`config.mk`:
```
export PLATFORM = ihp-sg13g2
export DESIGN_NAME = spi_slave_burst_flat
export DESIGN_NICKNAME = d
export VERILOG_FILES = /design/src/rtl/spi_slave_burst_if.sv /design/src/rtl/spi_slave_burst.sv /design/src/flat_wrapper.sv
export SDC_FILE = /design/constraint.sdc
export NUM_CORES = 1
export LEC_CHECK = 0
export BUFFER_PORTS_ARGS = -buffer_cell sg13g2_buf_2
export CAP_MARGIN = 20
export CORE_AREA = 22 22 90 143
export DETAILED_ROUTE_END_ITERATION = 8
export DIE_AREA = 0 0 112 165
export PLACE_DENSITY = 0.72
export SLEW_MARGIN = 40
export SYNTH_ARGS = -nofsm -noshare
export SYNTH_HDL_FRONTEND = slang
export SYNTH_SLANG_ARGS = --single-unit
```
`constraint.sdc`:
```
create_clock -name clk -period 1.8 [get_ports clk]
set_input_delay 0.18 -clock clk [delete_from_list [all_inputs] [get_ports clk]]
set_output_delay 0.18 -clock clk [all_outputs]
set_load 0.05 [all_outputs]
```
`src/rtl/spi_slave_burst_if.sv`:
```
// rtl/spi_slave_burst_if.sv - SPI pin and RAM rx/tx handshake bundle for spi_slave_burst
//
// Purpose: groups the SPI pins (SS_n/MOSI/MISO), the RAM-side rx/tx handshake
// and the status flags into one interface.
// Ports (slave view):
//   SS_n, MOSI          in   SPI slave select (active low) and serial data in
//   MISO                out  serial data out, MSB first
//   rx_data, rx_valid   out  {cmd[1:0], payload} word to RAM, one-cycle valid pulse
//   tx_data, tx_valid   in   RAM read data, one-cycle valid pulse
//   cmd_err             out  one-cycle pulse on command/frame-type mismatch
//   busy                out  high while the slave is not idle
interface spi_slave_burst_if #(
  parameter int WIDTH = 8
) ();
  logic             SS_n;
  logic             MOSI;
  logic             MISO;
  logic [WIDTH+1:0] rx_data;
  logic             rx_valid;
  logic [WIDTH-1:0] tx_data;
  logic             tx_valid;
  logic             cmd_err;
  logic             busy;

  modport slave (
    input  SS_n, MOSI, tx_data, tx_valid,
    output MISO, rx_data, rx_valid, cmd_err, busy
  );

  modport master (
    output SS_n, MOSI, tx_data, tx_valid,
    input  MISO, rx_data, rx_valid, cmd_err, busy
  );
endinterface

```
`src/rtl/spi_slave_burst.sv`:
```
// rtl/spi_slave_burst.sv - SPI slave front-end with configurable width and burst streaming
//
// Purpose: deserialises MOSI frames into {cmd, payload} words for the RAM and
// serialises RAM read data onto MISO. Optional burst mode streams further
// write-data words, or further read-data words, within one SS_n window.
// Ports:
//   clk    in  system clock, all logic on the rising edge
//   rst_n  in  synchronous active-low reset
//   bus    spi_slave_burst_if.slave (SPI pins, rx/tx handshake, cmd_err, busy)
module spi_slave_burst #(
  parameter int WIDTH    = 8,
  parameter bit BURST_EN = 1'b1
) (
  input  logic              clk,
  input  logic              rst_n,
  spi_slave_burst_if.slave  bus
);

  localparam int CW = $clog2(WIDTH + 2);
  localparam logic [CW-1:0] LAST_CMD = CW'(WIDTH + 1);  // last bit of a cmd+payload word
  localparam logic [CW-1:0] LAST_PAY = CW'(WIDTH - 1);  // last bit of a payload-only word

  typedef enum logic [2:0] {
    IDLE, CHK_CMD, WRITE, READ_ADD, READ_DATA_RX, WAIT_TX, SHIFT_OUT, WR_BURST
  } state_t;

  state_t           state, state_nxt;
  logic [CW-1:0]    cnt;
  logic [WIDTH:0]   shreg;
  logic [WIDTH-1:0] txreg;
  logic             rd_addr_seen;
  logic             miso_r;
  logic [WIDTH+1:0] rx_data_r;
  logic             rx_valid_r;
  logic             cmd_err_r;

  logic [WIDTH+1:0] word;       // shift register including the bit being sampled now
  logic [WIDTH-1:0] burst_pay;  // payload-only word for write bursts
  logic             last_cmd;
  logic             last_pay;
  logic             cmd_ok;

  assign word      = {shreg, bus.MOSI};
  assign burst_pay = {shreg[WIDTH-2:0], bus.MOSI};
  assign last_cmd  = (cnt == LAST_CMD);
  assign last_pay  = (cnt == LAST_PAY);

  always_comb begin
    cmd_ok = 1'b0;
    case (state)
      WRITE:        cmd_ok = ~word[WIDTH+1];
      READ_ADD:     cmd_ok = (word[WIDTH+1:WIDTH] == 2'b10);
      READ_DATA_RX: cmd_ok = (word[WIDTH+1:WIDTH] == 2'b11);
      default:      cmd_ok = 1'b0;
    endcase
  end

  always_comb begin
    state_nxt = state;
    if (state != IDLE && bus.SS_n) begin
      state_nxt = IDLE;
    end else begin
      case (state)
        IDLE:    if (!bus.SS_n) state_nxt = CHK_CMD;
        CHK_CMD: begin
          if (!bus.MOSI)         state_nxt = WRITE;
          else if (rd_addr_seen) state_nxt = READ_DATA_RX;
          else                   state_nxt = READ_ADD;
        end
        WRITE, READ_ADD, READ_DATA_RX: begin
          if (last_cmd) begin
            if (!cmd_ok)
              state_nxt = IDLE;
            else if (state == WRITE && word[WIDTH+1:WIDTH] == 2'b01 && BURST_EN)
              state_nxt = WR_BURST;
            else if (state == READ_DATA_RX)
              state_nxt = WAIT_TX;
            else
              state_nxt = IDLE;
          end
        end
        WR_BURST:  state_nxt = WR_BURST;
        WAIT_TX:   if (bus.tx_valid) state_nxt = SHIFT_OUT;
        SHIFT_OUT: if (last_pay) state_nxt = BURST_EN ? WAIT_TX : IDLE;
        default:   state_nxt = IDLE;
      endcase
    end
  end

  always_ff @(posedge clk) begin
    if (!rst_n) begin
      state        <= IDLE;
      cnt          <= '0;
      shreg        <= '0;
      txreg        <= '0;
      rd_addr_seen <= 1'b0;
      miso_r       <= 1'b0;
      rx_data_r    <= '0;
      rx_valid_r   <= 1'b0;
      cmd_err_r    <= 1'b0;
    end else begin
      state      <= state_nxt;
      rx_valid_r <= 1'b0;
      cmd_err_r  <= 1'b0;
      if (state != IDLE && bus.SS_n) begin
        // Abort: partial word is dropped, rd_addr_seen survives.
        cnt    <= '0;
        miso_r <= 1'b0;
      end else begin
        case (state)
          IDLE, CHK_CMD: begin
            cnt    <= '0;
            miso_r <= 1'b0;
          end
          WRITE, READ_ADD, READ_DATA_RX: begin
            shreg <= word[WIDTH:0];
            if (last_cmd) begin
              cnt <= '0;
              if (cmd_ok) begin
                rx_valid_r <= 1'b1;
                rx_data_r  <= word;
                if (state == READ_ADD)     rd_addr_seen <= 1'b1;
                if (state == READ_DATA_RX) rd_addr_seen <= 1'b0;
              end else begin
                cmd_err_r <= 1'b1;
              end
            end else begin
              cnt <= cnt + 1'b1;
            end
          end
          WR_BURST: begin
            shreg <= word[WIDTH:0];
            if (last_pay) begin
              cnt        <= '0;
              rx_valid_r <= 1'b1;
              rx_data_r  <= {2'b01, burst_pay};
            end else begin
              cnt <= cnt + 1'b1;
            end
          end
          WAIT_TX: begin
            cnt    <= '0;
            miso_r <= 1'b0;
            if (bus.tx_valid) begin
              // MSB goes out immediately; the rest queues in txreg.
              miso_r <= bus.tx_data[WIDTH-1];
              txreg  <= {bus.tx_data[WIDTH-2:0], 1'b0};
            end
          end
          SHIFT_OUT: begin
            if (last_pay) begin
              cnt    <= '0;
              miso_r <= 1'b0;
              if (BURST_EN) begin
                // Next read request; RAM supplies the following address itself.
                rx_valid_r <= 1'b1;
                rx_data_r  <= {2'b11, {WIDTH{1'b0}}};
              end
            end else begin
              miso_r <= txreg[WIDTH-1];
              txreg  <= {txreg[WIDTH-2:0], 1'b0};
              cnt    <= cnt + 1'b1;
            end
          end
          default: begin
            cnt    <= '0;
            miso_r <= 1'b0;
          end
        endcase
      end
    end
  end

  assign bus.MISO     = miso_r;
  assign bus.rx_data  = rx_data_r;
  assign bus.rx_valid = rx_valid_r;
  assign bus.cmd_err  = cmd_err_r;
  assign bus.busy     = (state != IDLE);

endmodule
```
`src/flat_wrapper.sv`:
```
// flat-port wrapper written by rule: the top's interface ports become plain ports
module spi_slave_burst_flat 
#(
  parameter int WIDTH    = 8,
  parameter bit BURST_EN = 1'b1
)
  (clk, rst_n, bus_SS_n, bus_MOSI, bus_tx_data, bus_tx_valid, bus_MISO, bus_rx_data, bus_rx_valid, bus_cmd_err, bus_busy);
  spi_slave_burst_if #(.WIDTH(WIDTH)) bus_i ();
  input  logic clk;
  input  logic rst_n;
  input wire logic [$bits(bus_i.SS_n)-1:0] bus_SS_n;
  input wire logic [$bits(bus_i.MOSI)-1:0] bus_MOSI;
  input wire logic [$bits(bus_i.tx_data)-1:0] bus_tx_data;
  input wire logic [$bits(bus_i.tx_valid)-1:0] bus_tx_valid;
  output wire logic [$bits(bus_i.MISO)-1:0] bus_MISO;
  output wire logic [$bits(bus_i.rx_data)-1:0] bus_rx_data;
  output wire logic [$bits(bus_i.rx_valid)-1:0] bus_rx_valid;
  output wire logic [$bits(bus_i.cmd_err)-1:0] bus_cmd_err;
  output wire logic [$bits(bus_i.busy)-1:0] bus_busy;
  assign bus_i.SS_n = bus_SS_n;
  assign bus_i.MOSI = bus_MOSI;
  assign bus_i.tx_data = bus_tx_data;
  assign bus_i.tx_valid = bus_tx_valid;
  assign bus_MISO = bus_i.MISO;
  assign bus_rx_data = bus_i.rx_data;
  assign bus_rx_valid = bus_i.rx_valid;
  assign bus_cmd_err = bus_i.cmd_err;
  assign bus_busy = bus_i.busy;
  spi_slave_burst #(.WIDTH(WIDTH), .BURST_EN(BURST_EN)) u_core (.clk(clk), .rst_n(rst_n), .bus(bus_i));
endmodule
```
==> flow_metrics.env, run 1 <==
export IMPL_status="finished, final reports clean"
export IMPL_p_leak_nw=232
export IMPL_arrival_ps=1550
export IMPL_start_kind="register"
export IMPL_numClockSinks=37
export IMPL_p_per_area_mw_per_mm2=480
export IMPL_required_ps=1910
export IMPL_n_antenna_cell=0
export IMPL_setup_tns_final_ps=0
export IMPL_final_cell_mix="37 x dfrbpq_1, 37 x tiehi, 28 x buf_2"
export IMPL_h_tree_depth=3
export IMPL_fin_crit_sh=0.798
export IMPL_cts_buffer_depth=2
export IMPL_r2r_start="u_core.state[0]"
export IMPL_clkPwrFrac=0.174
export IMPL_hold_viol=0
export IMPL_routed_wl_um=6250
export IMPL_die_h_um=165
export IMPL_ir_drop_mv=3.51
export IMPL_utilization=0.568
export IMPL_drive_above_1_share=0.154
export IMPL_drv_fanout=0
export IMPL_fin_crit_ps=1440
export IMPL_min_delay_start="bus_tx_data[0]"
export IMPL_syn_inst=227
export IMPL_final_max_slew_viol_count=0
export IMPL_p_int_mw=1.62
export IMPL_grt_total_usage=0.0507
export IMPL_initial_core_util=0.491
export IMPL_netlist_area_mm2=0.00389
export IMPL_drt_initial_drc_count=75
export IMPL_place_ws_ps=377
export IMPL_grt_pass1_wl_um=9940
export IMPL_endpoint_kind="register"
export IMPL_area_growth_syn_to_layout_pct=15.7
export IMPL_gr_total_overflow=0
export IMPL_dieArea_mm2=0.0185
export IMPL_fin_ws_ps=363
export IMPL_numPortBuffers=26
export IMPL_rsz0062_at_grt="no"
export IMPL_dp_hpwl_um=4900
export IMPL_timing_fmax_mhz=696
export IMPL_yosysSeqAreaShare=0.466
export IMPL_grt_max_degree=9
export IMPL_cts_tree="built"
export IMPL_core_mm2=0.00793
export IMPL_r2r_end="u_core.shreg[5]"
export IMPL_wl_per_cell_um=20.5
export IMPL_power_frac_comb=0.268
export IMPL_vias=1653
export IMPL_routed_via_density=5.42
export IMPL_swShare=0.251
export IMPL_place_area_mm2=0.00436
export IMPL_gp_congestion=0.461
export IMPL_detail_route_antenna_nets=0
export IMPL_cts_buffers_inserted=9
export IMPL_critical_path_class="reg -> reg"
export IMPL_fin_nets=317
export IMPL_ys_seq_elements=37
export IMPL_cap_viol_max_count=0
export IMPL_r2r_setup_slack_ps=360
export IMPL_cts_root_buf="buf_4"
export IMPL_r2r_cells=7
export IMPL_critPathMaxFanout=7
export IMPL_synth_ff_type="dfrbpq_1"
export IMPL_fillCellCount=453
export IMPL_setup_viol=0
export IMPL_hold_path_class="in -> reg"
export IMPL_post_cts_setup_buffer_count=0
export IMPL_die_w_um=112
export IMPL_p_sw_mw=0.542
export IMPL_taps=0
export IMPL_clock_skew_ps=4.04
export IMPL_std_cell_rows=31
export IMPL_worst_pin_slew_ps=256
export IMPL_drc=0
export IMPL_cts_resized_gates=0
export IMPL_clkSlewWorstSetupHoldPaths_ps=40
export IMPL_min_to="u_core.txreg[1]"
export IMPL_clk_latency_ps=230
export IMPL_dr_pass1_iters=4
export IMPL_syn_avg_cell_area_um2=17.1
export IMPL_hold_depth=3
export IMPL_grt_antenna_before_repair=0
export IMPL_p_total_mw=2.16
export IMPL_yosys_warnings=1
export IMPL_slew_headroom=0.898
export IMPL_grt_pass1_vias=1670
export IMPL_finalInstanceArea_mm2=0.00450
export IMPL_ctsHoldBuffers=0
export IMPL_seqPwrFrac=0.558
export IMPL_io_pins=27
export IMPL_ys_types=33
synthesized netlist by cell type, drive strengths merged, types with 6 or more instances:
master  count  share of area
buf        16          0.047
dfrbpq     37           0.47
and3        8          0.026
nor3        6          0.014
o21ai      10          0.023
a21oi      19          0.044
and2       21          0.049
nand2      19          0.035
mux2       26           0.12
nand2b     15          0.039
nor2        9          0.020
sequential cells by signal, summed over array words and instances (netlist names):
name and cells:
u_core.bus.rx_data 10, u_core.rd_addr_seen 1, u_core.state 3, u_core.bus.rx_valid 1, u_core.bus.cmd_err 1, u_core.shreg 9, u_core.cnt 4, u_core.bus.MISO 1
u_core.txreg 7
per-stage QoR:
stage                     std cells  hold slack, ps
after floorplan                 263             278
after global placement          293             288
after detailed placement        293             296
after CTS                       305             123
after global routing            305             128
final                           305             132
final cells by class:
| type | instances | area [um2] | share of cell area |
|---|---|---|---|
| Multi-Input combinational cell | 168 | 1860 | 0.414 |
| Clock inverter | 3 | 16.3 | 0.00363 |
| Tie cell | 37 | 269 | 0.0596 |
| Clock buffer | 9 | 131 | 0.0290 |
| Timing Repair Buffer | 46 | 385 | 0.0854 |
| Sequential cell | 37 | 1810 | 0.402 |
| Inverter | 5 | 27.2 | 0.00604 |
critical path: stages, from the launching register on:
cell and delay [ps]:
dfrbpq_1 230, buf_1 150, nand2b_1 150, a21oi_1 170
nand2_1 220, buf_1 170, mux2_1 150, and2_1 90
worst max path at each step:
stage | from | endpoint | slack, ps | cells past startpoint
after floorplan | u_core.state[1] | u_core.bus.rx_data[9] | 670 | 7
after global routing | u_core.state[2] | u_core.txreg[5] | 210 | 8
final | u_core.state[0] | u_core.shreg[5] | 360 | 7
after CTS | u_core.state[0] | u_core.bus.rx_data[7] | 360 | 7
after global placement | u_core.state[2] | u_core.txreg[5] | 380 | 8
after detailed placement | u_core.state[0] | u_core.bus.rx_data[7] | 380 | 7
power by group through the flow:
stage | clock network (mW) | registers (mW) | logic (mW)
floorplan | 0 | 1.21 | 0.494
global placement | 0 | 1.22 | 0.570
detailed placement | 0 | 1.22 | 0.573
CTS | 0.392 | 1.20 | 0.575
global route | 0.425 | 1.21 | 0.624
finish | 0.376 | 1.20 | 0.580
layer usage:
layer | track usage | wire length [um]
Metal5 | 0 | 0
Metal4 | 0 | 115
Metal3 | 0.0629 | 2310
Metal2 | 0.152 | 3820
kinds of logic (layout without fill, tap and decap cells):
family	Yosys count	in the layout	share of synthesized area
flops	37	37	0.466
compound gates	39	39	0.0988
buf+inv	21	63	0.0536
other cells	1	37	0.00186
xor+xnor	3	3	0.0112
mux	26	26	0.122
simple gates	100	100	0.247
Note: power is estimated with default switching activity, not from simulation.
==> run 2, diff against run 1 <==
--- a/config.mk
+++ b/config.mk
@@ -10,7 +10,7 @@
 export CORE_AREA = 22 22 90 143
 export DETAILED_ROUTE_END_ITERATION = 8
 export DIE_AREA = 0 0 112 165
-export PLACE_DENSITY = 0.72
+export PLACE_DENSITY = 0.75
 export SLEW_MARGIN = 40
 export SYNTH_ARGS = -nofsm -noshare
 export SYNTH_HDL_FRONTEND = slang
==> constraint.sdc (replaced) <==
create_clock -name clk -period 1.27 [get_ports clk]
set_input_delay 0.127 -clock clk [delete_from_list [all_inputs] [get_ports clk]]
set_output_delay 0.127 -clock clk [all_outputs]
set_load 0.05 [all_outputs]
==> run 2 against run 1 <==
Sequential share of layout area shrank 1.0 points. Sequential cell count unchanged. Final area is 2.8% higher. First-iteration DRC count grew 27%. Fmax up 19%. Die area stayed put. Clock skew about the same. Non-clock buffer count increased by 12. Power increased by 45%. Clock power rose by 39%. Critical endpoint is now u_core.bus.rx_data[0]. Largest power group unchanged.
==> flow_metrics.env, run 2 (same netlist as run 1, synthesis figures left out) <==
export IMPL_status="finished, final reports clean"
export IMPL_dp_hpwl_um=5540
export IMPL_routed_wl_um=6710
export IMPL_detail_route_antenna_nets=0
export IMPL_cap_viol_max_count=0
export IMPL_clk_latency_ps=220
export IMPL_startpoint="u_core.state[0]"
export IMPL_final_common_cell="tiehi"
export IMPL_grt_pass1_wl_um=10800
export IMPL_initial_core_util=0.491
export IMPL_final_max_slew_viol_count=0
export IMPL_setup_viol=0
export IMPL_finalInstanceArea_mm2=0.00463
export IMPL_ctsHoldBuffers=0
export IMPL_critPathMaxFanout=7
export IMPL_metal2Wirelength_um=4080
export IMPL_hold_viol=0
export IMPL_grt_total_usage=0.0545
export IMPL_numPortBuffers=26
export IMPL_n_antenna_cell=0
export IMPL_p_leak_nw=226
export IMPL_worst_pin_slew_ps=247
export IMPL_fin_nets=329
export IMPL_critical_path_class="reg -> reg"
export IMPL_ir_drop_mv=7.23
export IMPL_gp_congestion=0.467
export IMPL_arrival_ps=1310
export IMPL_required_ps=1370
export IMPL_dr_wl_metal3_um=2180
export IMPL_grt_max_degree=9
export IMPL_core_mm2=0.00793
export IMPL_fin_ws_ps=64.6
export IMPL_final_cell_mix="37 x tiehi, 35 x dfrbpq_1, 31 x buf_2"
export IMPL_dr_pass1_iters=4
export IMPL_cts_tree="built"
export IMPL_start_kind="register"
export IMPL_h_tree_depth=3
export IMPL_drv_fanout=0
export IMPL_taps=0
export IMPL_cts_buffer_depth=2
export IMPL_hold_path_class="in -> reg"
export IMPL_clkSlewWorstSetupHoldPaths_ps=40
export IMPL_place_area_mm2=0.00446
export IMPL_hold_slack_ps=89.9
export IMPL_io_pins=27
export IMPL_place_ws_ps=48.9
export IMPL_drc=0
export IMPL_slew_headroom=0.902
export IMPL_die_h_um=165
export IMPL_fin_crit_sh=0.949
export IMPL_r2r_start="u_core.state[0]"
export IMPL_gr_total_overflow=0
export IMPL_p_per_area_mw_per_mm2=678
export IMPL_grt_antenna_before_repair=0
export IMPL_min_delay_start="bus_tx_data[0]"
export IMPL_dieArea_mm2=0.0185
export IMPL_fin_crit_ps=1210
export IMPL_drive_above_1_share=0.174
export IMPL_area_growth_syn_to_layout_pct=18.9
export IMPL_cts_root_buf="buf_4"
export IMPL_clock_skew_ps=3.70
export IMPL_routed_via_density=5.60
export IMPL_rsz0062_at_grt="no"
export IMPL_cts_resized_gates=0
export IMPL_die_w_um=112
export IMPL_cts_buffers_inserted=9
export IMPL_r2r_setup_slack_ps=60
export IMPL_std_cell_rows=31
export IMPL_metal4_length_um=450
export IMPL_wl_per_cell_um=21.2
export IMPL_endpoint_kind="register"
export IMPL_vias=1776
export IMPL_numClockSinks=37
export IMPL_drt_initial_drc_count=95
export IMPL_post_cts_setup_buffer_count=0
export IMPL_largest_register_ffs=10
export IMPL_timing_fmax_mhz=830
export IMPL_setup_tns_final_ps=0
export IMPL_grt_pass1_vias=1786
## run 2: cell count changes in the layout (fill, tap and decap cells not counted), sizes merged
| cell | previous run | this run |
|---|---|---|
| buf | 55 | 67 |
## run 2: critical path, cell delays in order (launching register included)
cell and delay [ps]:
dfrbpq_1 230, buf_1 140, nor3_1 170, a21oi_1 100, a21oi_1 110, buf_1 140, mux2_1 180
## run 2: cell type report
cell class                 count  area, um2
clock buffer                   9        131
clock inverter                 3       16.3
fill                         441       3300
inverter                       5       27.2
multi-input combinational    168       1870
sequential                    37       1820
tie                           37        269
timing repair buffer          58        501
## run 2: worst paths after layout
check                           depth (start not counted)                    end
worst max-delay path                                    6  u_core.bus.rx_data[0]
worst min-delay path                                    3        u_core.txreg[1]
worst max register to register                          6  u_core.bus.rx_data[0]
worst min register to register                          2        u_core.txreg[5]
## run 2: through the flow
step,instances,power [mW],util
after global placement,305,2.59,0.562
final,317,3.14,0.584
after CTS,317,3.13,0.581
after global routing,317,3.27,0.584
after floorplan,263,2.42,-
after detailed placement,305,2.60,0.562
## run 2: per-layer routing
| metal | share of wire | track usage | up-vias |
|---|---|---|---|
| Metal4 | 0.067 | 0.00825 | 0 |
| Metal2 | 0.61 | 0.163 | 762 |
| Metal3 | 0.32 | 0.0621 | 59 |
| Metal1 | - | - | 955 |
| Metal5 | 0 | 0 | - |
## run 2: power by group
part	switching, mW	total [mW]	internal [mW]
Combinational	0.478	0.894	0.415
Sequential	0.0523	1.72	1.67
Clock	0.256	0.522	0.266
==> run 3, diff against run 2 <==
--- a/config.mk
+++ b/config.mk
@@ -7,10 +7,12 @@
 export LEC_CHECK = 0
 export BUFFER_PORTS_ARGS = -buffer_cell sg13g2_buf_2
 export CAP_MARGIN = 20
-export CORE_AREA = 22 22 90 143
+export CELL_PAD_IN_SITES_DETAIL_PLACEMENT = 0
+export CELL_PAD_IN_SITES_GLOBAL_PLACEMENT = 2
+export CORE_AREA = 22 22 102 164
 export DETAILED_ROUTE_END_ITERATION = 8
-export DIE_AREA = 0 0 112 165
-export PLACE_DENSITY = 0.75
+export DIE_AREA = 0 0 124 186
+export PLACE_DENSITY = 0.78
 export SLEW_MARGIN = 40
 export SYNTH_ARGS = -nofsm -noshare
 export SYNTH_HDL_FRONTEND = slang
==> run 3 against run 2 <==
Register-to-register slack improved by 30 ps. Critical endpoint is now u_core.state[0]. Non-clock buffer count rose by 9. Clock-buffer cell count is the same. Via count rose by 1.8%. First-iteration DRC count is 26% higher. Worst hold slack improved by 58 ps.
==> flow_metrics.env, run 3 (same netlist as run 1, synthesis figures left out) <==
export IMPL_status="finished, final reports clean"
export IMPL_endpoint_kind="register"
export IMPL_detail_route_antenna_nets=0
export IMPL_cts_tree="built"
export IMPL_place_ws_ps=-14.3
export IMPL_place_area_mm2=0.00450
export IMPL_cts_buffer_depth=2
export IMPL_seqCellArea_mm2=0.00182
export IMPL_numPortBuffers=26
export IMPL_clock_skew_ps=3.81
export IMPL_cpPeakStageDelay_ps=220
export IMPL_area_growth_syn_to_layout_pct=24.1
export IMPL_fin_nets=338
export IMPL_clk_latency_ps=170
export IMPL_ir_drop_mv=4.75
export IMPL_cp_cell_sequence="buf_2 -> and2_2 -> nand2b_1 -> buf_4 -> buf_1 -> buf_1 -> buf_1 -> buf_1 -> o21ai_1 -> o21ai_1"
export IMPL_worst_pin_slew_ps=248
export IMPL_start_kind="register"
export IMPL_dp_hpwl_um=5920
export IMPL_fin_ws_ps=93.9
export IMPL_clkSlewWorstSetupHoldPaths_ps=30
export IMPL_routed_wl_um=7560
export IMPL_fillCellCount=720
export IMPL_die_h_um=186
export IMPL_dr_pass1_iters=4
export IMPL_grt_total_usage=0.0488
export IMPL_crit_top_cell="buf_1"
export IMPL_critical_path_class="reg -> reg"
export IMPL_hold_path_class="in -> reg"
export IMPL_n_antenna_cell=0
export IMPL_drive_above_1_share=0.190
export IMPL_finalInstanceArea_mm2=0.00483
export IMPL_p_leak_nw=410
export IMPL_critPathMaxFanout=6
export IMPL_hold_slack_ps=148
export IMPL_crit_slowest_cell="dfrbpq_2"
export IMPL_grt_max_degree=9
export IMPL_final_cell_mix="37 x tiehi, 35 x dfrbpq_1, 32 x buf_1"
export IMPL_drc=0
export IMPL_wl_per_cell_um=23.2
export IMPL_cap_viol_max_count=0
export IMPL_dieArea_mm2=0.0231
export IMPL_utilization=0.433
export IMPL_die_w_um=124
export IMPL_multi_input_area_mm2=0.00189
export IMPL_p_per_area_mw_per_mm2=735
export IMPL_slew_headroom=0.901
export IMPL_grt_pass1_wl_um=12000
export IMPL_cts_buffers_inserted=9
export IMPL_drv_fanout=0
export IMPL_critPathBufInv=6
export IMPL_final_max_slew_viol_count=0
export IMPL_gp_congestion=0.496
export IMPL_fin_crit_ps=1180
export IMPL_numClockSinks=37
export IMPL_largest_register_ffs=10
export IMPL_vias=1808
export IMPL_rsz0062_at_grt="no"
export IMPL_core_mm2=0.0111
export IMPL_required_ps=1320
export IMPL_grt_pass1_vias=1853
export IMPL_routed_via_density=5.55
export IMPL_post_place_cells=309
export IMPL_timing_fmax_mhz=850
export IMPL_std_cell_rows=37
export IMPL_gr_total_overflow=0
export IMPL_initial_core_util=0.349
export IMPL_drt_initial_drc_count=120
export IMPL_io_pins=27
export IMPL_fin_cells=326
export IMPL_setup_viol=0
export IMPL_grt_antenna_before_repair=0
export IMPL_h_tree_depth=3
export IMPL_critPathTopFamily="buffers and inverters"
export IMPL_taps=0
export IMPL_cts_root_buf="buf_8"
export IMPL_arrival_ps=1220
export IMPL_ctsHoldBuffers=0
export IMPL_fin_crit_sh=0.926
export IMPL_final_common_cell="tiehi"
export IMPL_hold_viol=0
[run 3: path summary, 6_finish.rpt]
kind                                      start  cells past startpoint              end  slack, ps
worst max-delay path            u_core.state[1]                     10  u_core.state[0]         90
worst min-delay path             bus_tx_data[0]                      3  u_core.txreg[1]        150
worst max register to register  u_core.state[1]                     10  u_core.state[0]         90
worst min register to register  u_core.txreg[4]                      2  u_core.txreg[4]        300
[run 3: where the power goes]
part	internal, mW	switching [mW]
clock	0.527	0.324
sequential	1.67	0.0442
combinational	0.460	0.520
[run 3: tightest hold or removal path, delay by kind of cell]
kind	cells	cell delay, ps
AOI/OAI and AO/OA	1	60
buffers and inverters	1	60
and+or+nand+nor	1	30
[run 3: cell type report]
| type | instances | area share |
|---|---|---|
| Timing Repair Buffer | 67 | 0.123 |
| Clock buffer | 9 | 0.0440 |
| Inverter | 5 | 0.00563 |
| Clock inverter | 3 | 0.00338 |
| Sequential cell | 37 | 0.376 |
| Multi-Input combinational cell | 168 | 0.392 |
| Tie cell | 37 | 0.0556 |
[run 3: metrics by stage]
| stage | setup TNS, ps | total power, mW |
|---|---|---|
| after detailed placement | -68.6 | 2.64 |
| after floorplan | 0 | 2.42 |
| final | 0 | 3.55 |
| after CTS | 0 | 3.52 |
| after global placement | -47.2 | 2.64 |
| after global routing | 0 | 3.72 |
[run 3: repair_timing]
item                                   CTS  global route
resized for setup                        2            13
setup buffers                            4             1
endpoints found under the hold margin    0             0
setup endpoints to repair               14            28
pin swaps                                0             1
[run 3: routing by layer]
metal | track usage | vias up | routed length (um)
Metal2 | 0.145 | 796 | 4610
Metal1 | - | 971 | -
Metal5 | 0 | - | 0
Metal4 | 0 | 0 | 206
Metal3 | 0.0621 | 41 | 2750
